This design was run with modified .lib files in place of the original ASAP7 PDK's. Gate delays, capacitances and power were changed (see the excerpt below), so these are not the results of the original ASAP7. The PDK's .lef, .gds and wire RC files are unchanged.

## src/rtl/cpu_ctrl_pkg.sv

```systemverilog
// Shared types and encodings for the stack CPU control sequencer.
// Instruction classes, SYS sub-ops, jump conditions and SP control words live here.
package cpu_ctrl_pkg;

  typedef enum logic [1:0] {
    ST_RST   = 2'b00,
    ST_EXEC  = 2'b01,
    ST_EXEC2 = 2'b10,
    ST_HALT  = 2'b11
  } state_e;

  typedef enum logic [1:0] {
    CLS_LIT = 2'b00,
    CLS_ALU = 2'b01,
    CLS_JMP = 2'b10,
    CLS_SYS = 2'b11
  } class_e;

  localparam logic [3:0] SYS_NOP  = 4'd0;
  localparam logic [3:0] SYS_PUSH = 4'd1;
  localparam logic [3:0] SYS_POP  = 4'd2;
  localparam logic [3:0] SYS_HALT = 4'd3;

  localparam logic [2:0] COND_ALWAYS = 3'b000;
  localparam logic [2:0] COND_Z      = 3'b001;
  localparam logic [2:0] COND_NZ     = 3'b010;
  localparam logic [2:0] COND_S      = 3'b011;
  localparam logic [2:0] COND_NS     = 3'b100;
  localparam logic [2:0] COND_C      = 3'b101;
  localparam logic [2:0] COND_NC     = 3'b110;
  localparam logic [2:0] COND_NEVER  = 3'b111;

  // {select, inc, dec}
  localparam logic [2:0] SP_CTRL_IDLE = 3'b000;
  localparam logic [2:0] SP_CTRL_INC  = 3'b110;
  localparam logic [2:0] SP_CTRL_DEC  = 3'b101;

  typedef struct packed {
    logic       ip_en;
    logic       ip_sel;
    logic       stk_addr_sel;
    logic       stk_w;
    logic       stk_s;
    logic [2:0] sp_ctrl;
    logic       r_w;
    logic       r_s;
    logic       t_w;
    logic       t_in;
    logic       carry_w;
    logic       instr_type;
    logic [4:0] alu_op;
    logic [1:0] jsel;
  } ctrl_t;

  function automatic logic is_two_cycle(input logic [3:0] sub_op);
    return (sub_op == SYS_PUSH) || (sub_op == SYS_POP);
  endfunction

endpackage

```

## src/rtl/stack_cpu_sequencer_if.sv

```systemverilog
// Sequencer <-> ROM/datapath signal bundle.
// master is the sequencer side, slave is the datapath/ROM side.
interface stack_cpu_sequencer_if #(
  parameter int DW = 16,
  parameter int IW = 18
);

  logic [IW-1:0] i_instruction;
  logic [DW-1:0] i_cond_val;
  logic          i_carry;
  logic          i_stall;

  logic          o_ip_en;
  logic          o_ip_sel;
  logic          o_stk_addr_sel;
  logic          o_stk_w;
  logic          o_stk_s;
  logic [2:0]    o_sp_ctrl;
  logic          o_r_w;
  logic          o_r_s;
  logic          o_t_w;
  logic          o_t_in;
  logic          o_carry_w;
  logic          o_instr_type;
  logic [4:0]    o_alu_op;
  logic [1:0]    o_jsel;
  logic          o_halted;

  modport master (
    input  i_instruction, i_cond_val, i_carry, i_stall,
    output o_ip_en, o_ip_sel, o_stk_addr_sel, o_stk_w, o_stk_s, o_sp_ctrl,
           o_r_w, o_r_s, o_t_w, o_t_in, o_carry_w, o_instr_type, o_alu_op,
           o_jsel, o_halted
  );

  modport slave (
    output i_instruction, i_cond_val, i_carry, i_stall,
    input  o_ip_en, o_ip_sel, o_stk_addr_sel, o_stk_w, o_stk_s, o_sp_ctrl,
           o_r_w, o_r_s, o_t_w, o_t_in, o_carry_w, o_instr_type, o_alu_op,
           o_jsel, o_halted
  );

endinterface

```

## src/rtl/cond_eval.sv

```systemverilog
// Jump condition evaluator: derives Z/S/C from the flag-mux value and carry,
// then matches them against the 3-bit condition code.
module cond_eval
  import cpu_ctrl_pkg::*;
#(
  parameter int DW = 16
) (
  input  logic [DW-1:0] cond_val,
  input  logic          carry,
  input  logic [2:0]    cond,
  output logic          taken
);

  logic zero;
  logic sign;

  assign zero = (cond_val == '0);
  assign sign = cond_val[DW-1];

  always_comb begin
    // NOTE: default assignment first so every path drives taken; no latch.
    taken = 1'b0;
    unique case (cond)
      COND_ALWAYS: taken = 1'b1;
      COND_Z:      taken = zero;
      COND_NZ:     taken = !zero;
      COND_S:      taken = sign;
      COND_NS:     taken = !sign;
      COND_C:      taken = carry;
      COND_NC:     taken = !carry;
      COND_NEVER:  taken = 1'b0;
    endcase
  end

endmodule

```

## src/rtl/stack_cpu_sequencer.sv

```systemverilog
// Multi-cycle control sequencer for the 16-bit stack CPU: decodes the ROM word
// and drives every datapath strobe from a RST/EXEC/EXEC2/HALT state machine.
module stack_cpu_sequencer
  import cpu_ctrl_pkg::*;
#(
  parameter int DW = 16,
  parameter int IW = 18
) (
  input  logic                  i_clock,
  input  logic                  i_reset_n,
  stack_cpu_sequencer_if.master bus
);

  state_e state_q, state_d;
  logic   rel_q, rel_d;

  class_e     cls;
  logic [3:0] sub_op;
  logic [2:0] cond;
  logic       taken;
  logic       stall;
  logic       unused_payload;
  ctrl_t      dec;
  ctrl_t      ctrl;

  assign cls            = class_e'(bus.i_instruction[IW-1:IW-2]);
  assign sub_op         = bus.i_instruction[15:12];
  assign cond           = bus.i_instruction[15:13];
  assign stall          = bus.i_stall;
  assign unused_payload = ^bus.i_instruction[10:6];

  cond_eval #(.DW(DW)) u_cond_eval (
    .cond_val (bus.i_cond_val),
    .carry    (bus.i_carry),
    .cond     (cond),
    .taken    (taken)
  );

  // rel_q rises on the first edge after reset release; RST leaves on the next one.
  always_comb begin
    rel_d   = 1'b1;
    state_d = state_q;
    unique case (state_q)
      ST_RST: begin
        if (rel_q) state_d = ST_EXEC;
      end
      ST_EXEC: begin
        if (!stall && cls == CLS_SYS) begin
          if (is_two_cycle(sub_op))    state_d = ST_EXEC2;
          else if (sub_op == SYS_HALT) state_d = ST_HALT;
        end
      end
      ST_EXEC2: begin
        if (!stall) state_d = ST_EXEC;
      end
      ST_HALT: state_d = ST_HALT;
      default: state_d = ST_RST;
    endcase
  end

  // NOTE: sequential state uses non-blocking assignments only.
  always_ff @(posedge i_clock or negedge i_reset_n) begin
    if (!i_reset_n) begin
      state_q <= ST_RST;
      rel_q   <= 1'b0;
    end else begin
      state_q <= state_d;
      rel_q   <= rel_d;
    end
  end

  // Decode: RST and HALT leave everything at zero.
  always_comb begin
    dec = '0;
    if (state_q == ST_EXEC || state_q == ST_EXEC2) dec.instr_type = (cls != CLS_ALU);

    unique case (state_q)
      ST_EXEC: begin
        unique case (cls)
          CLS_LIT: begin
            dec.t_in  = 1'b1;
            dec.t_w   = 1'b1;
            dec.ip_en = 1'b1;
          end
          CLS_ALU: begin
            dec.alu_op  = bus.i_instruction[4:0];
            dec.carry_w = bus.i_instruction[5];
            dec.r_w     = 1'b1;
            dec.ip_en   = 1'b1;
          end
          CLS_JMP: begin
            dec.jsel   = bus.i_instruction[12:11];
            dec.ip_sel = taken;
            dec.ip_en  = 1'b1;
          end
          CLS_SYS: begin
            case (sub_op)
              SYS_PUSH: dec.sp_ctrl = SP_CTRL_INC;
              SYS_POP: begin
                dec.stk_s = 1'b1;
                dec.t_in  = 1'b0;
                dec.t_w   = 1'b1;
              end
              SYS_HALT: dec.ip_en = 1'b0;
              default:  dec.ip_en = 1'b1;
            endcase
          end
        endcase
      end
      ST_EXEC2: begin
        // The ROM word is still the PUSH/POP since IP has not advanced yet.
        if (cls == CLS_SYS && sub_op == SYS_PUSH) begin
          dec.r_s   = 1'b1;
          dec.stk_w = 1'b1;
          dec.ip_en = 1'b1;
        end else if (cls == CLS_SYS && sub_op == SYS_POP) begin
          dec.sp_ctrl = SP_CTRL_DEC;
          dec.ip_en   = 1'b1;
        end else begin
          dec.ip_en = 1'b1;
        end
      end
      default: dec = '0;
    endcase
  end

  // Stall suppresses every write/step strobe but leaves the mux selects alone.
  always_comb begin
    ctrl = dec;
    if (stall) begin
      ctrl.ip_en        = 1'b0;
      ctrl.stk_w        = 1'b0;
      ctrl.r_w          = 1'b0;
      ctrl.t_w          = 1'b0;
      ctrl.carry_w      = 1'b0;
      ctrl.sp_ctrl[1:0] = 2'b00;
    end
  end

  assign bus.o_ip_en        = ctrl.ip_en;
  assign bus.o_ip_sel       = ctrl.ip_sel;
  assign bus.o_stk_addr_sel = ctrl.stk_addr_sel;
  assign bus.o_stk_w        = ctrl.stk_w;
  assign bus.o_stk_s        = ctrl.stk_s;
  assign bus.o_sp_ctrl      = ctrl.sp_ctrl;
  assign bus.o_r_w          = ctrl.r_w;
  assign bus.o_r_s          = ctrl.r_s;
  assign bus.o_t_w          = ctrl.t_w;
  assign bus.o_t_in         = ctrl.t_in;
  assign bus.o_carry_w      = ctrl.carry_w;
  assign bus.o_instr_type   = ctrl.instr_type;
  assign bus.o_alu_op       = ctrl.alu_op;
  assign bus.o_jsel         = ctrl.jsel;
  assign bus.o_halted       = (state_q == ST_HALT);

endmodule

```

## src/flat_wrapper.sv

```systemverilog
// flat-port wrapper written by rule: the top's interface ports become plain ports
module stack_cpu_sequencer_flat import cpu_ctrl_pkg::*;
#(
  parameter int DW = 16,
  parameter int IW = 18
)
  (i_clock, i_reset_n, bus_i_instruction, bus_i_cond_val, bus_i_carry, bus_i_stall, bus_o_ip_en, bus_o_ip_sel, bus_o_stk_addr_sel, bus_o_stk_w, bus_o_stk_s, bus_o_sp_ctrl, bus_o_r_w, bus_o_r_s, bus_o_t_w, bus_o_t_in, bus_o_carry_w, bus_o_instr_type, bus_o_alu_op, bus_o_jsel, bus_o_halted);
  stack_cpu_sequencer_if #(.DW(DW), .IW(IW)) bus_i ();
  input  logic i_clock;
  input  logic i_reset_n;
  input wire logic [$bits(bus_i.i_instruction)-1:0] bus_i_instruction;
  input wire logic [$bits(bus_i.i_cond_val)-1:0] bus_i_cond_val;
  input wire logic [$bits(bus_i.i_carry)-1:0] bus_i_carry;
  input wire logic [$bits(bus_i.i_stall)-1:0] bus_i_stall;
  output wire logic [$bits(bus_i.o_ip_en)-1:0] bus_o_ip_en;
  output wire logic [$bits(bus_i.o_ip_sel)-1:0] bus_o_ip_sel;
  output wire logic [$bits(bus_i.o_stk_addr_sel)-1:0] bus_o_stk_addr_sel;
  output wire logic [$bits(bus_i.o_stk_w)-1:0] bus_o_stk_w;
  output wire logic [$bits(bus_i.o_stk_s)-1:0] bus_o_stk_s;
  output wire logic [$bits(bus_i.o_sp_ctrl)-1:0] bus_o_sp_ctrl;
  output wire logic [$bits(bus_i.o_r_w)-1:0] bus_o_r_w;
  output wire logic [$bits(bus_i.o_r_s)-1:0] bus_o_r_s;
  output wire logic [$bits(bus_i.o_t_w)-1:0] bus_o_t_w;
  output wire logic [$bits(bus_i.o_t_in)-1:0] bus_o_t_in;
  output wire logic [$bits(bus_i.o_carry_w)-1:0] bus_o_carry_w;
  output wire logic [$bits(bus_i.o_instr_type)-1:0] bus_o_instr_type;
  output wire logic [$bits(bus_i.o_alu_op)-1:0] bus_o_alu_op;
  output wire logic [$bits(bus_i.o_jsel)-1:0] bus_o_jsel;
  output wire logic [$bits(bus_i.o_halted)-1:0] bus_o_halted;
  assign bus_i.i_instruction = bus_i_instruction;
  assign bus_i.i_cond_val = bus_i_cond_val;
  assign bus_i.i_carry = bus_i_carry;
  assign bus_i.i_stall = bus_i_stall;
  assign bus_o_ip_en = bus_i.o_ip_en;
  assign bus_o_ip_sel = bus_i.o_ip_sel;
  assign bus_o_stk_addr_sel = bus_i.o_stk_addr_sel;
  assign bus_o_stk_w = bus_i.o_stk_w;
  assign bus_o_stk_s = bus_i.o_stk_s;
  assign bus_o_sp_ctrl = bus_i.o_sp_ctrl;
  assign bus_o_r_w = bus_i.o_r_w;
  assign bus_o_r_s = bus_i.o_r_s;
  assign bus_o_t_w = bus_i.o_t_w;
  assign bus_o_t_in = bus_i.o_t_in;
  assign bus_o_carry_w = bus_i.o_carry_w;
  assign bus_o_instr_type = bus_i.o_instr_type;
  assign bus_o_alu_op = bus_i.o_alu_op;
  assign bus_o_jsel = bus_i.o_jsel;
  assign bus_o_halted = bus_i.o_halted;
  stack_cpu_sequencer #(.DW(DW), .IW(IW)) u_core (.i_clock(i_clock), .i_reset_n(i_reset_n), .bus(bus_i));
endmodule
```

## config.mk

```make
export PLATFORM = asap7
export DESIGN_NAME = stack_cpu_sequencer_flat
export DESIGN_NICKNAME = d
export VERILOG_FILES = /design/src/rtl/cpu_ctrl_pkg.sv /design/src/rtl/stack_cpu_sequencer_if.sv /design/src/rtl/cond_eval.sv /design/src/rtl/stack_cpu_sequencer.sv /design/src/flat_wrapper.sv
export SDC_FILE = /design/constraint.sdc
export NUM_CORES = 1
export LEC_CHECK = 0
export ABC_CLOCK_PERIOD_IN_PS = 240
export BUFFER_PORTS_ARGS = -buffer_cell BUFx2_ASAP7_75t_R
export CAP_MARGIN = 15
export CORE_MARGIN = 1.5
export CORE_UTILIZATION = 39
export CORNER = TC
export DETAILED_ROUTE_END_ITERATION = 8
export GPL_TIMING_DRIVEN = 0
export PLACE_DENSITY_LB_ADDON = 0.15
export SKIP_LAST_GASP = 1
export SLEW_MARGIN = 25
export SYNTH_ARGS = -nofsm -noshare
export SYNTH_HDL_FRONTEND = slang
export SYNTH_SLANG_ARGS = --single-unit
export TC_NLDM_LIB_FILES = /design/modified/asap7sc7p5t_AO_RVT_TT_nldm_211120.lib /design/modified/asap7sc7p5t_INVBUF_RVT_TT_nldm_220122.lib /design/modified/asap7sc7p5t_OA_RVT_TT_nldm_211120.lib /design/modified/asap7sc7p5t_SIMPLE_RVT_TT_nldm_211120.lib /design/modified/asap7sc7p5t_SEQ_RVT_TT_nldm_220123.lib
```

## constraint.sdc

```tcl
# times in ps, capacitances in fF
create_clock -name i_clock -period 240 [get_ports i_clock]
set_input_delay 24 -clock i_clock [delete_from_list [all_inputs] [get_ports i_clock]]
set_output_delay 24 -clock i_clock [all_outputs]
set_load 2 [all_outputs]
```

## asap7_excerpts/config.mk

```make
# Some lines of asap7/config.mk
# A value set with ?= is a default, which the design's own settings replace.
export DONT_USE_CELLS          = *x1p*_ASAP7* *xp*_ASAP7*
export DONT_USE_CELLS          += SDF* ICG*
export PLACE_DENSITY ?= 0.60
export MIN_ROUTING_LAYER       ?= M2
export MIN_CLK_ROUTING_LAYER   ?= M4
export MAX_ROUTING_LAYER       ?= M7
```

## asap7_excerpts/tech.lef

```lef
# Some lines of asap7/lef/asap7_tech_1x_201209.lef
LAYER M1
  TYPE ROUTING ;
  DIRECTION VERTICAL ;
  PITCH 0.036 ;
  WIDTH 0.018 ;
END M1
LAYER M2
  TYPE ROUTING ;
  DIRECTION HORIZONTAL ;
  WIDTH 0.018 ;
  PITCH 0.045 0.036 ;
END M2
LAYER M3
  TYPE ROUTING ;
  DIRECTION VERTICAL ;
  PITCH 0.036 ;
  WIDTH 0.018 ;
END M3
LAYER M4
  TYPE ROUTING ;
  DIRECTION HORIZONTAL ;
  PITCH 0.048 ;
  WIDTH 0.024 ;
END M4
LAYER M5
  TYPE ROUTING ;
  DIRECTION VERTICAL ;
  PITCH 0.048 ;
  WIDTH 0.024 ;
END M5
LAYER M6
  TYPE ROUTING ;
  DIRECTION HORIZONTAL ;
  PITCH 0.064 ;
  WIDTH 0.032 ;
END M6
LAYER M7
  TYPE ROUTING ;
  DIRECTION VERTICAL ;
  PITCH 0.064 ;
  WIDTH 0.032 ;
  TYPE ROUTING ;
  DIRECTION VERTICAL ;
END M7
# Some lines of asap7/lef/asap7sc7p5t_28_R_1x_220121a.lef
SITE asap7sc7p5t
  CLASS CORE ;
  SIZE 0.054 BY 0.270 ;
END asap7sc7p5t
```

## asap7_excerpts/setRC.tcl

```tcl
# Some lines of asap7/setRC.tcl
# Resistance in kohm and capacitance in fF, per um of wire. Final timing uses extracted values instead.
set_layer_rc -layer M2 -resistance 4.62311E-02 -capacitance 1.84542E-01
set_layer_rc -layer M3 -resistance 3.63251E-02 -capacitance 1.53955E-01
set_layer_rc -layer M4 -resistance 2.03083E-02 -capacitance 1.89434E-01
set_layer_rc -layer M5 -resistance 1.93005E-02 -capacitance 1.71593E-01
set_layer_rc -layer M6 -resistance 1.18619E-02 -capacitance 1.76146E-01
set_layer_rc -layer M7 -resistance 1.25311E-02 -capacitance 1.47030E-01
set_wire_rc -signal -resistance 3.23151E-02 -capacitance 1.73323E-01
set_wire_rc -clock -resistance 5.13971E-02 -capacitance 1.44549E-01
```

## asap7_excerpts/modified/cells.lib

```liberty
/* modified .lib: these are not the original PDK's values */
/* An excerpt, not the whole library; the values are the modified ones that the flow read. It holds,
   for a selection of cell families, the type with the most instances after synthesis (run 1). It
   also covers part of the worst setup path after layout (run 1). Delay tables are given for some
   arcs of that path, cut to the rows and columns near its slews and loads. Where several tables fit
   an arc's edges, the slowest sets its delay; tables that set no delay on this path are left out.
   The other tables are samples, cut to their first index points. Units and nominal conditions, the
   same in each file, are given once. Everything else is left out. */
/* /design/modified/asap7sc7p5t_AO_RVT_TT_nldm_211120.lib (modified) */
library (asap7sc7p5t_AO_RVT_TT_nldm_211120) {
  delay_model : table_lookup;
  capacitive_load_unit (1,ff);
  leakage_power_unit : "1pW";
  time_unit : "1ps";
  voltage_unit : "1V";
  input_threshold_pct_fall : 50;
  input_threshold_pct_rise : 50;
  nom_voltage : 0.7;
  output_threshold_pct_fall : 50;
  output_threshold_pct_rise : 50;
  slew_lower_threshold_pct_fall : 10;
  slew_lower_threshold_pct_rise : 10;
  slew_upper_threshold_pct_fall : 90;
  slew_upper_threshold_pct_rise : 90;
  lu_table_template (delay_template_7x7_x1) {
    variable_1 : input_net_transition;
    variable_2 : total_output_net_capacitance;
  }
  cell (AO21x1_ASAP7_75t_R) {
    area : 0.08748;
    leakage_power () {
      value : 83.7198;
    }
    pin (Y) {
      direction : output;
      function : "(A1 * A2) + (B)";
    }
    pin (A1) {
      direction : input;
      capacitance : 0.606067;
    }
    pin (A2) {
      direction : input;
      capacitance : 0.621322;
    }
    pin (B) {
      direction : input;
      capacitance : 0.622103;
    }
  }
  cell (AO221x2_ASAP7_75t_R) {
    area : 0.16038;
    pin (Y) {
      direction : output;
      function : "(A1 * A2) + (B1 * B2) + (C)";
      timing () {
        related_pin : "B2";
        timing_sense : positive_unate;
        timing_type : combinational;
        when : "(A1 * !A2 * B1 * !C)";
        cell_fall (delay_template_7x7_x1) {
          index_1 ("10, 20");
          index_2 ("1.44, 2.88");
          values ( \
            "22.6063, 25.2678", \
            "24.3629, 27.0305" \
          );
        }
      }
    }
    pin (A1) {
      direction : input;
      capacitance : 0.513772;
    }
    pin (A2) {
      direction : input;
      capacitance : 0.476476;
    }
    pin (B1) {
      direction : input;
      capacitance : 0.564139;
    }
    pin (B2) {
      direction : input;
      capacitance : 0.52834;
    }
    pin (C) {
      direction : input;
      capacitance : 0.524598;
    }
  }
}
/* /design/modified/asap7sc7p5t_INVBUF_RVT_TT_nldm_220122.lib (modified) */
library (asap7sc7p5t_INVBUF_RVT_TT_nldm_211120) {
  lu_table_template (delay_template_7x7_x1) {
    variable_1 : input_net_transition;
    variable_2 : total_output_net_capacitance;
  }
  power_lut_template (power_template_7x7_x1) {
    variable_1 : input_transition_time;
    variable_2 : total_output_net_capacitance;
  }
  cell (BUFx2_ASAP7_75t_R) {
    area : 0.0729;
    leakage_power () {
      value : 91.4054;
    }
    pin (Y) {
      direction : output;
      function : "A";
      timing () {
        related_pin : "A";
        timing_sense : positive_unate;
        timing_type : combinational;
        cell_fall (delay_template_7x7_x1) {
          index_1 ("5, 10, 20");
          index_2 ("1.44, 2.88, 5.76");
          values ( \
            "9.41919, 10.974, 13.6581", \
            "10.2787, 11.8446, 14.5289", \
            "12.1555, 13.6777, 16.3279" \
          );
        }
      }
    }
    pin (A) {
      direction : input;
      capacitance : 0.475508;
    }
  }
  cell (INVx1_ASAP7_75t_R) {
    area : 0.04374;
    leakage_power () {
      value : 59.3442;
    }
    pin (Y) {
      direction : output;
      function : "!A";
      timing () {
        related_pin : "A";
        timing_sense : negative_unate;
        timing_type : combinational;
        cell_rise (delay_template_7x7_x1) {
          index_1 ("5, 10, 20");
          index_2 ("0.72, 1.44");
          values ( \
            "4.62779, 6.59364", \
            "5.82857, 7.78265", \
            "7.76744, 10.23" \
          );
        }
      }
      internal_power () {
        related_pin : "A";
        rise_power (power_template_7x7_x1) {
          index_1 ("5, 10");
          index_2 ("0.72, 1.44");
          values ( \
            "0.0753771, 0.0773493", \
            "0.0720669, 0.0739276" \
          );
        }
      }
    }
    pin (A) {
      direction : input;
      capacitance : 0.508341;
    }
  }
}
/* /design/modified/asap7sc7p5t_OA_RVT_TT_nldm_211120.lib (modified) */
library (asap7sc7p5t_OA_RVT_TT_nldm_211120) {
  lu_table_template (delay_template_7x7_x1) {
    variable_1 : input_net_transition;
    variable_2 : total_output_net_capacitance;
  }
  cell (OA21x2_ASAP7_75t_R) {
    area : 0.10206;
    leakage_power () {
      value : 106.693;
    }
    pin (Y) {
      direction : output;
      function : "(A1 * B) + (A2 * B)";
      timing () {
        related_pin : "A1";
        timing_sense : positive_unate;
        timing_type : combinational;
        cell_rise (delay_template_7x7_x1) {
          index_1 ("5, 10");
          index_2 ("1.44, 2.88");
          values ( \
            "18.5107, 21.7472", \
            "19.8454, 23.0797" \
          );
        }
      }
    }
    pin (A1) {
      direction : input;
      capacitance : 0.521403;
    }
    pin (A2) {
      direction : input;
      capacitance : 0.549798;
    }
    pin (B) {
      direction : input;
      capacitance : 0.538295;
    }
  }
}
/* /design/modified/asap7sc7p5t_SIMPLE_RVT_TT_nldm_211120.lib (modified) */
library (asap7sc7p5t_SIMPLE_RVT_TT_nldm_211120) {
  lu_table_template (delay_template_7x7_x1) {
    variable_1 : input_net_transition;
    variable_2 : total_output_net_capacitance;
  }
  power_lut_template (power_template_7x7_x1) {
    variable_1 : input_transition_time;
    variable_2 : total_output_net_capacitance;
  }
  cell (AND2x2_ASAP7_75t_R) {
    area : 0.08748;
    leakage_power () {
      value : 140.799;
    }
    pin (Y) {
      direction : output;
      function : "(A * B)";
      timing () {
        related_pin : "A";
        timing_sense : positive_unate;
        timing_type : combinational;
        cell_rise (delay_template_7x7_x1) {
          index_1 ("5, 10");
          index_2 ("1.44, 2.88, 5.76");
          values ( \
            "13.3427, 15.8031, 20.0777", \
            "14.1744, 16.6274, 20.9185" \
          );
        }
      }
      internal_power () {
        related_pin : "B";
        rise_power (power_template_7x7_x1) {
          index_1 ("5, 10");
          index_2 ("1.44, 2.88, 5.76");
          values ( \
            "0.148832, 0.15557, 0.16247", \
            "0.145958, 0.152622, 0.159679" \
          );
        }
      }
    }
    pin (A) {
      direction : input;
      capacitance : 0.502659;
    }
    pin (B) {
      direction : input;
      capacitance : 0.547375;
    }
  }
  cell (NAND2x1_ASAP7_75t_R) {
    area : 0.08748;
    leakage_power () {
      value : 108.57;
    }
    pin (Y) {
      direction : output;
      function : "(!A) + (!B)";
      timing () {
        related_pin : "A";
        timing_sense : negative_unate;
        timing_type : combinational;
        cell_rise (delay_template_7x7_x1) {
          index_1 ("5, 10");
          index_2 ("0.72, 1.44");
          values ( \
            "9.13185, 11.7403", \
            "10.6414, 13.3355" \
          );
        }
      }
    }
    pin (A) {
      direction : input;
      capacitance : 0.881263;
    }
    pin (B) {
      direction : input;
      capacitance : 0.881395;
    }
  }
  cell (NOR2x1_ASAP7_75t_R) {
    area : 0.08748;
    leakage_power () {
      value : 81.2422;
    }
    pin (Y) {
      direction : output;
      function : "(!A * !B)";
      timing () {
        related_pin : "A";
        timing_sense : negative_unate;
        timing_type : combinational;
        cell_rise (delay_template_7x7_x1) {
          index_1 ("5, 10, 20");
          index_2 ("0.72, 1.44, 2.88");
          values ( \
            "5.12787, 6.67802, 9.73183", \
            "5.95863, 7.52101, 10.5907", \
            "7.27763, 9.01616, 12.1023" \
          );
        }
      }
    }
    pin (A) {
      direction : input;
      capacitance : 0.951292;
    }
    pin (B) {
      direction : input;
      capacitance : 0.966321;
    }
  }
  cell (OR4x1_ASAP7_75t_R) {
    area : 0.10206;
    pin (Y) {
      direction : output;
      function : "(A) + (B) + (C) + (D)";
      timing () {
        related_pin : "C";
        timing_sense : positive_unate;
        timing_type : combinational;
        cell_fall (delay_template_7x7_x1) {
          index_1 ("10, 20, 40, 80");
          index_2 ("0.72, 1.44");
          values ( \
            "33.3199, 36.9835", \
            "35.1393, 38.8166", \
            "38.6118, 42.2773", \
            "44.0142, 47.8435" \
          );
        }
      }
      timing () {
        related_pin : "D";
        timing_sense : positive_unate;
        timing_type : combinational;
        cell_fall (delay_template_7x7_x1) {
          index_1 ("5, 10");
          index_2 ("0.72, 1.44");
          values ( \
            "33.0066, 36.6703", \
            "33.9161, 37.5685" \
          );
        }
      }
    }
    pin (A) {
      direction : input;
      capacitance : 0.441169;
    }
    pin (B) {
      direction : input;
      capacitance : 0.408373;
    }
    pin (C) {
      direction : input;
      capacitance : 0.405355;
    }
    pin (D) {
      direction : input;
      capacitance : 0.419752;
    }
  }
  cell (OR5x1_ASAP7_75t_R) {
    area : 0.11664;
    leakage_power () {
      value : 57.6166;
    }
    pin (Y) {
      direction : output;
      function : "(A) + (B) + (C) + (D) + (E)";
      timing () {
        related_pin : "E";
        timing_sense : positive_unate;
        timing_type : combinational;
        cell_fall (delay_template_7x7_x1) {
          index_1 ("10, 20, 40");
          index_2 ("1.44, 2.88");
          values ( \
            "45.9459, 52.5032", \
            "47.6468, 54.1987", \
            "50.5667, 57.1093" \
          );
        }
      }
    }
    pin (A) {
      direction : input;
      capacitance : 0.382329;
    }
    pin (B) {
      direction : input;
      capacitance : 0.347554;
    }
    pin (C) {
      direction : input;
      capacitance : 0.346324;
    }
    pin (D) {
      direction : input;
      capacitance : 0.346791;
    }
    pin (E) {
      direction : input;
      capacitance : 0.374399;
    }
  }
  cell (TIEHIx1_ASAP7_75t_R) {
    area : 0.04374;
    leakage_power () {
      value : 0.990821;
    }
    pin (H) {
      direction : output;
      function : "1";
    }
  }
  cell (XNOR2x1_ASAP7_75t_R) {
    area : 0.17496;
    leakage_power () {
      value : 151.026;
    }
    pin (Y) {
      direction : output;
      function : "(A * B) + (!A * !B)";
      timing () {
        related_pin : "A";
        timing_sense : positive_unate;
        timing_type : combinational;
        when : "B";
        cell_rise (delay_template_7x7_x1) {
          index_1 ("5, 10, 20");
          index_2 ("0.72, 1.44, 2.88");
          values ( \
            "16.7731, 18.6639, 21.6811", \
            "18.0222, 19.8299, 22.9164", \
            "20.7463, 22.5449, 25.6676" \
          );
        }
      }
    }
    pin (A) {
      direction : input;
      capacitance : 1.29163;
    }
    pin (B) {
      direction : input;
      capacitance : 1.2889;
    }
  }
}
/* /design/modified/asap7sc7p5t_SEQ_RVT_TT_nldm_220123.lib (modified) */
library (asap7sc7p5t_SEQ_RVT_TT_nldm_220123) {
  lu_table_template (delay_template_7x7) {
    variable_1 : input_net_transition;
    variable_2 : total_output_net_capacitance;
  }
  power_lut_template (passive_power_template_7x1) {
    variable_1 : input_transition_time;
  }
  cell (DFFASRHQNx1_ASAP7_75t_R) {
    area : 0.37908;
    leakage_power () {
      value : 314.525;
    }
    pin (QN) {
      direction : output;
      function : "IQN";
      timing () {
        related_pin : "CLK";
        timing_sense : non_unate;
        timing_type : rising_edge;
        cell_rise (delay_template_7x7) {
          index_1 ("5, 10");
          index_2 ("0.72, 1.44");
          values ( \
            "38.4645, 42.3544", \
            "39.758, 43.6467" \
          );
        }
      }
    }
    pin (CLK) {
      direction : input;
      capacitance : 0.347174;
      internal_power () {
        when : "(!D * !RESETN * !SETN * !QN)";
        rise_power (passive_power_template_7x1) {
          index_1 ("5, 10, 20");
          values ( \
            "0.162879, 0.161106, 0.158129" \
          );
        }
      }
    }
    pin (D) {
      direction : input;
      capacitance : 0.421259;
    }
    pin (RESETN) {
      direction : input;
      capacitance : 0.554842;
    }
    pin (SETN) {
      direction : input;
      capacitance : 0.809588;
    }
    ff (IQN,IQNN) {
      clear : "!SETN";
      clocked_on : "CLK";
      next_state : "!D";
      preset : "!RESETN";
    }
  }
}
```

(results with the modified .lib)
### The excerpt's cells in the synthesized netlist (run 1)

Instances and area
* AND2x2: number 14, total area 1.225 µm²
* INVx1: number 12, total area 0.525 µm²
* NOR2x1: number 5, total area 0.437 µm²
* OR5x1: number 4, total area 0.467 µm²
* OR4x1: number 4, total area 0.408 µm²
* DFFASRHQNx1: number 3, total area 1.137 µm²
* OA21x2: number 3, total area 0.306 µm²
* BUFx2: number 3, total area 0.219 µm²
* AO21x1: number 2, total area 0.175 µm²
* XNOR2x1: number 1, total area 0.175 µm²
* AO221x2: number 1, total area 0.160 µm²
* NAND2x1: number 1, total area 0.087 µm²
* TIEHIx1: number 1, total area 0.044 µm²
* types not in the excerpt (9): number 19, total area 1.895 µm²
* total: number 73, total area 7.261 µm²

### Slew, load and delay along the final worst setup path (run 1)

Extracted parasitics: loads include the wires, and delays are computed at the effective capacitance, not at the whole load.

* path kind: input to output
* arrival at the input port: 24.0 ps

Arc by arc
* BUFx2: arc A -> Y, edge in and out fall -> fall, wire delay to the input 0.0 ps, input transition 0.1 ps, fanout 3, output load 1.99 fF, cell delay 9.1 ps
* OR4x1: arc D -> Y, edge in and out fall -> fall, wire delay to the input 0.1 ps, input transition 6.1 ps, fanout 1, output load 0.46 fF, cell delay 31.9 ps
* OR5x1: arc E -> Y, edge in and out fall -> fall, wire delay to the input 0.0 ps, input transition 10.7 ps, fanout 2, output load 1.60 fF, cell delay 46.7 ps
* OR4x1: arc C -> Y, edge in and out fall -> fall, wire delay to the input 0.1 ps, input transition 20.7 ps, fanout 1, output load 0.65 fF, cell delay 34.9 ps
* AO221x2: arc B2 -> Y, edge in and out fall -> fall, wire delay to the input 0.1 ps, input transition 12.0 ps, fanout 1, output load 0.52 fF, cell delay 21.2 ps
* BUFx2: arc A -> Y, edge in and out fall -> fall, wire delay to the input 0.0 ps, input transition 7.2 ps, fanout 1, output load 2.17 fF, cell delay 10.5 ps

* data arrival time: 178.9 ps
* data required time: 216.0 ps
* slack: 37.1 ps

(results with the modified .lib)
==> results of run 1 <==
## power by group
part / internal, uW / switching [uW] / total (uW)
logic: 7.23 / 7.42 / 14.7
registers: 7.79 / 0.0579 / 7.85
clock network: 12.9 / 5.95 / 18.8
## state kept, by name (all words and copies together) (netlist names)
register	count
u_core.rel_q	1
u_core.state_q	2
## synth_stat cells (all sizes together), types with 2 or more instances
cell type / count
AND2: 14
DFFASRHQN: 3
AND3: 8
OA21: 3
OR5: 4
INV: 12
BUF: 3
AND4: 2
AO221: 2
AO21: 2
OR3: 2
OR4: 4
NOR2: 5
AND5: 2
## routing by layer
layer  vias up  global-route usage
M6           0                   0
M5           0              0.0231
M1         372                   -
M3          75              0.0902
M7           -                   0
M4          17              0.0454
M2         412               0.108
## per-stage QoR
step | setup slack [ps] | power, uW
after global placement | 37.5 | 22.1
after floorplan | 57.6 | 12.3
after CTS | 36.5 | 41.5
after detailed placement | 36.5 | 22.3
final | 37.1 | 41.4
after global routing | 32.9 | 43.1
## repair_timing
item | in CTS | in global routing
endpoints found under the hold margin | 3 | 0
endpoints found under the setup margin | 0 | 0
hold buffers | 1 | 0
resized for setup | 0 | 0
## layout make-up
type	count	area (um^2)	share of cell area
buffer	3	0.219	0.0175
sequential	3	1.14	0.0910
clock buffer	4	0.292	0.0233
tie	5	0.219	0.0175
inverter	12	0.525	0.0420
tap	30	0.875	0.0700
timing repair buffer	54	3.94	0.315
multi-input combinational	53	5.29	0.424
## cells by family (layout without fill, tap and decap cells)
kind of cell,after synthesis,count (layout),synth area share
other,2,5,0.0120
flip-flops,3,3,0.157
buffers and inverters,15,73,0.102
AO/OA/AOI/OAI,10,10,0.163
AND/OR/NAND/NOR,42,42,0.542
XOR/XNOR,1,1,0.0241
## path summary, 6_finish.rpt
kind | end | from | depth (start not counted) | slack, ps
min reg2reg | u_core.state_q[1] | u_core.state_q[1] | 2 | 48
max | bus_o_ip_sel | bus_i_cond_val[15] | 6 | 37
max in group asynchronous | u_core.state_q[0] | i_reset_n | 2 | 225
min in group i_clock | u_core.state_q[1] | bus_i_stall | 3 | 24
min | u_core.rel_q | i_reset_n | 2 | 6
max reg2reg | u_core.state_q[0] | u_core.state_q[1] | 6 | 80
## critical path, delay by kind of cell
kind            cells  cell delay [ps]
buf+inv             2               20
compound gates      1               21
simple gates        3              113
==> results list, run 1 <==
- Outcome: finished, final reports clean
* Antenna diodes: 0
- Clock tree synthesis selected as its root buffer the cell BUFx2_ASAP7_75t_R.
- In this run the remaining antenna-violating nets after routing total 0.
* Number of warnings printed during yosys synthesis: 1
- At the pin with the least slew margin, the transition time is 38.3 ps.
- STA classifies the critical path endpoint as a primary output.
- Leakage power: 0.00948 uW
- Power density over cell area: 3310 nW/um^2
- Routed signal wires occupy layers up through M5.
- The critical path is of the in2out type.
* M4 routed WL: 45 um
- Inserted Clock Buffers: 3
- Kind of start point of the critical path: input port
- The die is 7.31 um tall.
- Summed over all failing endpoints, the final setup total negative slack is 0 ps.
* Final standard cell count with taps included and fillers excluded: 164
- Setup repair after global routing left no endpoint under its margin.
* Fmax: 4.93 GHz
* Maximum vdd drop: 0.667 mV
* Critical Path Slowest Stage Cell: OR5x1_ASAP7_75t_R
- Die Wd: 7.31 um
- Clock tree from TritonCTS: built
* Post-route cell area: 12.5 um^2
- Leaving out fill and tap cells, the most frequent cell in the layout is BUFx2_ASAP7_75t_R.
- After detailed routing, the average wire length per cell comes to 1.45 um.
- Once the clock tree was built, the setup fixing pass inserted 0 buffers.
* Max Transition Viols Final: 0
- The library cells used most frequently in the layout, excluding fill and tap cells, are BUFx2_ASAP7_75t_R, AND2x2_ASAP7_75t_R, INVx1_ASAP7_75t_R.
- The final hold violation count is 0.
- Clock Skew: 0.532 ps
* Number of instances in the synthesized netlist: 73
* Classification of the worst-slack hold path: in2async
- Count of nets after finishing: 173
* End-of-flow core utilization: 0.723
- Setup violators final: 0
- Counting flops and latches in the post-synthesis netlist gives 3.
- Die Footprint: 53.5 um^2
- Fill cells in the final layout number 120.
- Total I/O pin count: 60
- For this block, the initial DRC count from the detailed router was 6.
- A synthesized cell averages 0.0995 um^2.
* Number of distinct library cells after synthesis: 22
* Residual DRC count: 0
* Count of buffers inserted at the top-level ports: 53
- Among all flip-flop cells after synthesis, the most frequent one is DFFASRHQNx1_ASAP7_75t_R.
- In this design, the stage delay of the slowest critical-path cell is 47 ps.
- Number of standard-cell rows in the floorplan: 15
* Number of maximum-capacitance violations: 0
* Maximum fanout encountered on the critical timing path: 3
- After detailed placement, the total cell area comes to 12.1 um^2.
- In this run the cell area of the synthesized design comes to 7.26 um^2.
- Of the post-synthesis cell area, the dominant cell type holds 0.169.
- Number of global-route vias before repair: 856
* Worst hold slack across all endpoints: 6.19 ps
- Core area: 17.3 um^2
- Effective utilization at floorplan: 0.420
- Measured against its own limit, the worst slew margin works out to 0.880.
* Final weighted congestion in routability-driven placement: 0.506
- For this run, the register share of the synthesized area comes to 0.157.
* Maximum number of pins on one net before global-route repair: 9
- Global-route congestion overflow total: 0
* Routed wire length: 238 um
- After detailed placement, the design holds a cell count of 159.
* GRT Overall Usage: 0.0536
- Cell types occupying the most area after synthesis: AND2x2_ASAP7_75t_R, DFFASRHQNx1_ASAP7_75t_R, AND3x1_ASAP7_75t_R
* Most area-hungry cell type in the Yosys netlist: AND2x2_ASAP7_75t_R
* Vias: 876
* Area growth, synth to finish: 72.1%
- CP Cell Sequence: BUFx2 -> OR4x1 -> OR5x1 -> OR4x1 -> AO221x2 -> BUFx2
* Required time of the critical path: 216 ps
- In the final layout, the share of cells above drive strength 1 is 0.597.
* Fraction of the cycle the final worst path needs: 0.846
- Before antenna repair, the detailed router went through 2 iterations.
* Post-layout min period: 203 ps
- Via density per instance: 5.34
- The wire-length estimate of the detail-placed layout is 218 um.
- The later pin in the worst-skew pair is clocked with a latency of 16 ps.
- Clock-pin slew was measured on the worst setup and hold paths at 4 ps.
- The first global-routing pass estimated 368 um of wire.
* TritonCTS Sinks: 3
* Maximum clock insertion buffer count: 2
* Arrival time reported for the critical path endpoint: 179 ps
* Detailed-routed wire length on M3: 87 um
- CTS built an H-tree with a depth of 1.
- The detailed router put a total of 87 um of wire on M2.
- Async S/R FF share, synth: 1.00
No activity file was read; power rests on OpenSTA's default activity.
==> run 2, diff against run 1 <==
--- a/config.mk
+++ b/config.mk
@@ -5,11 +5,11 @@
 export SDC_FILE = /design/constraint.sdc
 export NUM_CORES = 1
 export LEC_CHECK = 0
-export ABC_CLOCK_PERIOD_IN_PS = 240
+export ABC_CLOCK_PERIOD_IN_PS = 160
 export BUFFER_PORTS_ARGS = -buffer_cell BUFx2_ASAP7_75t_R
 export CAP_MARGIN = 15
 export CORE_MARGIN = 1.5
-export CORE_UTILIZATION = 39
+export CORE_UTILIZATION = 33
 export CORNER = TC
 export DETAILED_ROUTE_END_ITERATION = 8
 export GPL_TIMING_DRIVEN = 0
==> constraint.sdc (replaced) <==
# times in ps, capacitances in fF
create_clock -name i_clock -period 160 [get_ports i_clock]
set_input_delay 16 -clock i_clock [delete_from_list [all_inputs] [get_ports i_clock]]
set_output_delay 16 -clock i_clock [all_outputs]
set_load 2 [all_outputs]
(results with the modified .lib)
==> run 2 against run 1 <==
The flow now finishes with violations (negative setup slack). Largest cell class unchanged. Via count rose by 4.6%. Utilization fell by 6.2 points. Largest power group unchanged. Non-clock buffer count rose by 5.
==> results list, run 2 (same netlist as run 1, synthesis figures left out) <==
- The floorplan has 16 rows.
- Once detail routing completed, the nets flagged for antenna violations numbered 0.
- During placement, the flow inserted port buffers numbering 53.
- The die is 7.69 um wide.
- For the pin with the worst max-slew slack, the measured transition is 33.2 ps.
- Number of global-route vias before repair: 897
- Violations in the final reports: negative setup slack
- Wire per inst: 1.50 um
* Detailed-routing wirelength on M2: 100 um
- Critical Path Slowest Stage Cell: OR5x1_ASAP7_75t_R
- Before CTS, the worst setup slack after placement is -18.9 ps.
- The flow ran to the end, but the final reports show violations.
- Critical path endpoint category: primary output
* M4 routed WL: 51 um
- The global routing stage identified its most utilized layer as M2.
- From synthesis to final layout, the design area changed by 82.7%.
* GR Layer Usage M2: 0.110
- Max Transition Viols Final: 0
- The top cell types in the final layout, fill and taps aside, are BUFx2_ASAP7_75t_R, AND2x2_ASAP7_75t_R, INVx1_ASAP7_75t_R.
* Clock Skew: 0.505 ps
* Violation count after the first detailed-routing iteration: 22
- The first global-routing pass estimated 400 um of wire.
- Setup violations remaining at the end of the flow were counted as 1.
- Path type of the worst setup path: in2out
- Summed over all layers, the routed wires come to 257 um.
* Total I/O pin count: 60
- Together, buffers and inverters on the worst path number 2.
- Relative slew slack: 0.896
* Highest cell delay on the worst timing path: 37 ps
* Die H: 7.69 um
- Worst hold slack across all endpoints: 5.42 ps
- The tightest min-delay check is of the in2async type.
- Max-cap violations in this run came to 0.
* TritonCTS Sinks: 3
- The register with the most flip-flops in the layout has 2 of them.
* R2R Setup Slk: 4 ps
- For this run, the post-layout net count is 178.
- Across all setup checks in the final design, the least slack found is -12.1 ps.
- The smallest clock period supported by the final layout is computed as 172 ps.
* Leakage power: 0.0106 uW
- In the routed design, unresolved DRC markers number 0.
- Number of H-tree levels: 1
- Cell family with the largest share of critical-path delay: simple AND/OR/NAND/NOR gates
- For this run, the top clock speed supported by timing is 5.81 GHz.
* Final weighted congestion in routability-driven placement: 0.503
* Required time of the critical path: 144 ps
- Data arrives at the worst endpoint at 156 ps.
* Number of cells traversed by the worst register-to-register path: 6
- The final hold violation count came to 0.
- Entering global routing, the biggest net connects 9 pins.
* Post-DP HPWL: 221 um
* Proportion of layout cells with a drive suffix above 1: 0.619
- Vias: 916
- Antenna diodes: 0
- Via density per instance: 5.36
* Maximum vdd drop: 0.766 mV
- For this run, the total global-route usage over all layers was measured as 0.0517.
- The worst register-to-register path begins at u_core.state_q[1].
- Clock tree from TritonCTS: built
- Effective utilization at floorplan: 0.362
- Clock tree synthesis selected as its root buffer the cell BUFx2_ASAP7_75t_R.
- The first detailed-routing pass ran for 2 iterations.
- Endpoint of the worst-slack reg-to-reg timing path: u_core.state_q[0]
- Clock-pin slew was measured on the worst setup and hold paths at 4 ps.
* GR M3 Demand/Resource: 0.0806
* Die Footprint: 59.1 um^2
- Power spread over the standard cell area amounts to 4800 nW/um^2.
- Most flops, register: u_core.state_q
* Detailed-routed wire length on M3: 87 um
- Traced cell by cell, the critical path runs through BUFx3 -> OR4x1 -> OR5x1 -> OR4x1 -> AO221x2 -> BUFx3.
* Largest registers: u_core.state_q (2), u_core.rel_q (1)
- The number of clock buffers added by TritonCTS is 3.
- M4 capacity usage during global routing: 0.0430
* Maximum clock insertion buffer count: 2
- Most frequent standard cell in the layout excluding fill and tap cells: BUFx2_ASAP7_75t_R
- Skew-Pair Late Insertion Delay: 16 ps
- Maximum fanout encountered on the critical timing path: 2
* Kind of start point of the critical path: input port
- Global-route congestion overflow total: 0
- Core area: 20.1 um^2
- Of the available clock period, the critical path in the final layout requires 1.08.
- Filler cell count in the final layout: 129
* Setup repair after global routing missed its margin: yes
run 2: cell types whose count changed in the layout (fill, tap and decap cells not counted), sizes merged:
cell  previous run  this run
BUF             61        66
run 2: worst reg2reg max path, stage by stage (launching register included):
cell	delay, ps
DFFASRHQNx1_ASAP7_75t_R	37
BUFx3_ASAP7_75t_R	13
INVx1_ASAP7_75t_R	8
OR5x1_ASAP7_75t_R	37
AO221x1_ASAP7_75t_R	19
OR3x1_ASAP7_75t_R	27
BUFx2_ASAP7_75t_R	10
run 2: worst max-delay path by stage:
stage | start | end | slack (ps) | cells after the start
detailed placement | bus_i_cond_val[15] | bus_o_ip_sel | -19 | 6
global route | bus_i_cond_val[2] | bus_o_ip_sel | -14 | 6
finish | bus_i_cond_val[2] | bus_o_ip_sel | -12 | 6
floorplan | bus_i_cond_val[9] | bus_o_ip_sel | 2 | 4
CTS | bus_i_cond_val[0] | bus_o_ip_sel | -15 | 6
global placement | bus_i_cond_val[15] | bus_o_ip_sel | -18 | 6
run 2: routing by layer:
layer	part of all wire	vias up
M7	0	-
M6	0	0
M5	0.070	0
M4	0.20	15
M3	0.34	71
M2	0.39	448
M1	-	382
run 2: cell type report:
type,instances,area [um^2],share of cell area
Inverter,12,0.525,0.0396
Multi-Input combinational cell,53,5.47,0.412
Sequential cell,3,1.14,0.0857
Tap cell,32,0.933,0.0703
Buffer,3,0.233,0.0176
Clock buffer,4,0.292,0.0220
Timing Repair Buffer,59,4.46,0.336
Tie cell,5,0.219,0.0165
run 2: timing repair:
item                       4_1_cts  5_1_grt
hold buffers                     2        0
setup endpoints to repair       11        4
hold endpoints to repair         3        0
pin swaps                        7        3
resized for setup                6        2
setup buffers                    3        1
run 2: report_power, final:
| part | total (uW) | internal (uW) | switching (uW) |
|---|---|---|---|
| registers | 11.8 | 11.7 | 0.0807 |
| logic | 23.3 | 11.7 | 11.6 |
| clock network | 28.7 | 19.4 | 9.32 |
| total | 63.7 | 42.7 | 21.0 |
run 2: stage by stage:
| step | power (uW) | std cells | utilization | instance area, um^2 | setup TNS, ps |
|---|---|---|---|---|---|
| finish | 63.7 | 171 | 0.661 | 13.3 | -12.1 |
| global route | 66.2 | 171 | 0.661 | 13.3 | -14.1 |
| CTS | 63.4 | 170 | 0.653 | 13.1 | -14.9 |
| detailed placement | 33.5 | 161 | 0.608 | 12.2 | -23.2 |
| global placement | 33.1 | 161 | 0.608 | 12.2 | -19.1 |
| floorplan | 18.5 | 76 | - | 7.39 | 0 |
==> run 3, diff against run 2 <==
--- a/config.mk
+++ b/config.mk
@@ -5,14 +5,13 @@
 export SDC_FILE = /design/constraint.sdc
 export NUM_CORES = 1
 export LEC_CHECK = 0
-export ABC_CLOCK_PERIOD_IN_PS = 160
+export ABC_CLOCK_PERIOD_IN_PS = 173
 export BUFFER_PORTS_ARGS = -buffer_cell BUFx2_ASAP7_75t_R
 export CAP_MARGIN = 15
 export CORE_MARGIN = 1.5
-export CORE_UTILIZATION = 33
+export CORE_UTILIZATION = 36
 export CORNER = TC
 export DETAILED_ROUTE_END_ITERATION = 8
-export GPL_TIMING_DRIVEN = 0
 export PLACE_DENSITY_LB_ADDON = 0.15
 export SKIP_LAST_GASP = 1
 export SLEW_MARGIN = 25
==> constraint.sdc (replaced) <==
# times in ps, capacitances in fF
create_clock -name i_clock -period 173 [get_ports i_clock]
set_input_delay 17.3 -clock i_clock [delete_from_list [all_inputs] [get_ports i_clock]]
set_output_delay 17.3 -clock i_clock [all_outputs]
set_load 2 [all_outputs]
(results with the modified .lib)
==> run 3 against run 2 <==
Critical path depth unchanged. Final cell count decreased by 1.2%. Largest cell class unchanged. Clock skew about the same. Global-route usage increased by 0.14 points. Utilization increased by 1.9 points. Routed wire length decreased by 4.3%. Via count decreased by 2.6%. Combinational power decreased by 7%. Sequential cell count unchanged. First-iteration DRC count decreased by 9.1%. The run still ends with negative setup slack unresolved. Worst hold slack improved by 1.0 ps. Clock power decreased by 8.4%.
==> results list, run 3 (same netlist as run 1, synthesis figures left out) <==
- Outcome: finished, violations left
* Violations in the final reports: negative setup slack
- Entering global routing, the biggest net connects 9 pins.
- STA classifies the critical path startpoint as an input port.
- Cell area reported after detailed placement: 12.4 um^2
- Number of flip-flops in the largest register: 2
- Final number of hold-violating endpoints: 0
- Number of standard-cell rows in the floorplan: 16
- Number of nets with antenna violations after routing: 0
- Vias: 892
- CP Cell Sequence: BUFx6f -> OR4x1 -> OR5x1 -> OR4x1 -> AO221x2 -> BUFx3
* Skew-Pair Late Insertion Delay: 16 ps
- First-pass GRT wire length: 398 um
* Number of cells traversed by the worst register-to-register path: 4
- The pre-antenna-repair detailed-routing pass consisted of 4 iterations.
- The analysis attributes to cell leakage a power of 0.0101 uW.
- Critical path endpoint category: primary output
- Total I/O pin count: 60
- The register with the most flip-flops in the final layout is u_core.state_q.
* Post-DP HPWL: 225 um
* GRT Overall Usage: 0.0531
* Setup violators final: 1
* Largest registers: u_core.state_q (2), u_core.rel_q (1)
* Inserted Clock Buffers: 3
- Setup repair after global routing could not meet its margin everywhere.
- Critical Path Most Common Cell: OR4x1_ASAP7_75t_R
* Relative slew slack: 0.896
* Count of buffers inserted at the top-level ports: 53
- Clock-pin slew was measured on the worst setup and hold paths at 4 ps.
- Once routing completed, OpenROAD measured the worst setup slack at -1.68 ps.
* Number of H-tree levels: 1
- Number of global-route vias before repair: 911
* Die Footprint: 56.1 um^2
- The final layout contains routed wiring with a total length of 246 um.
- Clock tree from TritonCTS: built
- Clock Skew: 0.475 ps
* Fmax: 5.72 GHz
- For this block, the initial DRC count from the detailed router was 20.
- Worst setup timing slack at the placement stage: -12.7 ps
- The floorplan step defined a core boundary enclosing 19.1 um^2.
- Of the available clock period, the critical path in the final layout requires 1.01.
- In the layout the commonest cells are BUFx2_ASAP7_75t_R, AND2x2_ASAP7_75t_R, INVx1_ASAP7_75t_R.
- The startpoint identified for the worst register-to-register timing path is u_core.state_q[1].
- Most frequent standard cell in the layout excluding fill and tap cells: BUFx2_ASAP7_75t_R
* Critical Path Slowest Stage Cell: OR5x1_ASAP7_75t_R
- Residual DRC count: 0
- The critical path crosses 6 cells after its start point.
- The worst hold path belongs to the class in2async.
- In this run the register-to-register setup slack is 23 ps.
* Highest cell delay on the worst timing path: 37 ps
* Final weighted congestion in routability-driven placement: 0.501
* TritonCTS Sinks: 3
- Maximum vdd drop: 0.938 mV
* Path type of the worst setup path: in2out
* Die Wd: 7.49 um
- After the last flow step, the layout net total stands at 176.
- Across the run, the number of max-cap violations was 0.
* Antenna diodes: 0
- Maximum fanout encountered on the critical timing path: 2
- Source of the critical timing path: bus_i_cond_val[0]
* Post-route cell area: 13.0 um^2
- The initial utilization of the core area, before any placement, comes to 0.380.
- Die H: 7.49 um
- Cell family with the largest share of critical-path delay: simple AND/OR/NAND/NOR gates
- After detailed routing, the average wire length per cell comes to 1.46 um.
- Via density per instance: 5.28
- Worst Tran Pin Value: 33.2 ps
- Proportion of layout cells with a drive suffix above 1: 0.606
- Post-layout min period: 175 ps
- Global routing finished with a remaining overflow of 0.
- Maximum clock insertion buffer count: 2
- Required time of the critical path: 156 ps
- Arrival time reported for the critical path endpoint: 157 ps
- Power density over cell area: 4520 nW/um^2
- Bufs and invs on worst path: 2
- Compared with the post-synthesis result, the final layout area differs by 79.1%.
- In this run the clock root is driven by a BUFx2_ASAP7_75t_R.
* Setup Fix Bufs, Post-CTS: 0
- Max Transition Viols Final: 0
run 3: cell count changes in the layout (fill, tap and decap cells not counted), sizes merged:
cell	change
BUF	-2
run 3: routing by layer:
layer  global-route usage  vias to the layer above  routed length, um
M1                      -                      378                  -
M2                  0.108                      421                 94
M3                 0.0926                       70                 99
M4                 0.0326                       23                 32
M5                 0.0287                        0                 20
M6                      0                        0                  0
M7                      0                        -                  0
run 3: per-stage QoR:
step	power (uW)	setup TNS, ps	instances	util	hold slack, ps
5_1_grt	62.2	-5.64	169	0.680	5.76
4_1_cts	58.9	-2.19	169	0.680	6.66
2_1_floorplan	17.1	0	76	-	1.43
6_report	58.8	-1.68	169	0.680	6.47
3_5_place_dp	31.2	-12.7	163	0.649	8.88
3_3_place_gp	30.9	-12.4	163	0.649	8.79
run 3: cell type report:
class,count,area (um^2)
tie,5,0.219
sequential,3,1.14
inverter,12,0.525
timing repair buffer,60,4.61
multi-input combinational,53,5.29
fill,138,6.12
tap,32,0.933
clock buffer,4,0.292
run 3: path summary, 6_finish.rpt:
| kind | end |
|---|---|
| hold / removal | u_core.rel_q |
| hold reg to reg | u_core.state_q[1] |
| min in group i_clock | u_core.state_q[1] |
| max in group asynchronous | u_core.state_q[1] |
| setup reg to reg | u_core.state_q[0] |
| setup / recovery | bus_o_ip_sel |
run 3: worst reg2reg max path, stage delays in order, from the launching register on:
cell and delay [ps]:
DFFASRHQNx1_ASAP7_75t_R 47, INVx1_ASAP7_75t_R 11, OR5x1_ASAP7_75t_R 42, AO221x1_ASAP7_75t_R 19
OR3x1_ASAP7_75t_R 26
run 3: timing repair:
item                                    in CTS  in global routing
endpoints found under the setup margin       1                  1
hold endpoints to repair                     3                  0
gates resized for setup                      5                  0
hold buffers                                 2                  0
pin swaps                                    5                  0
run 3: power by group:
part	switching, uW	internal, uW	leakage [uW]
sequential	0.0787	10.8	0.000650
clock	8.37	17.9	0.000183
combinational	10.5	11.1	0.00926
total	19.0	39.8	0.0101
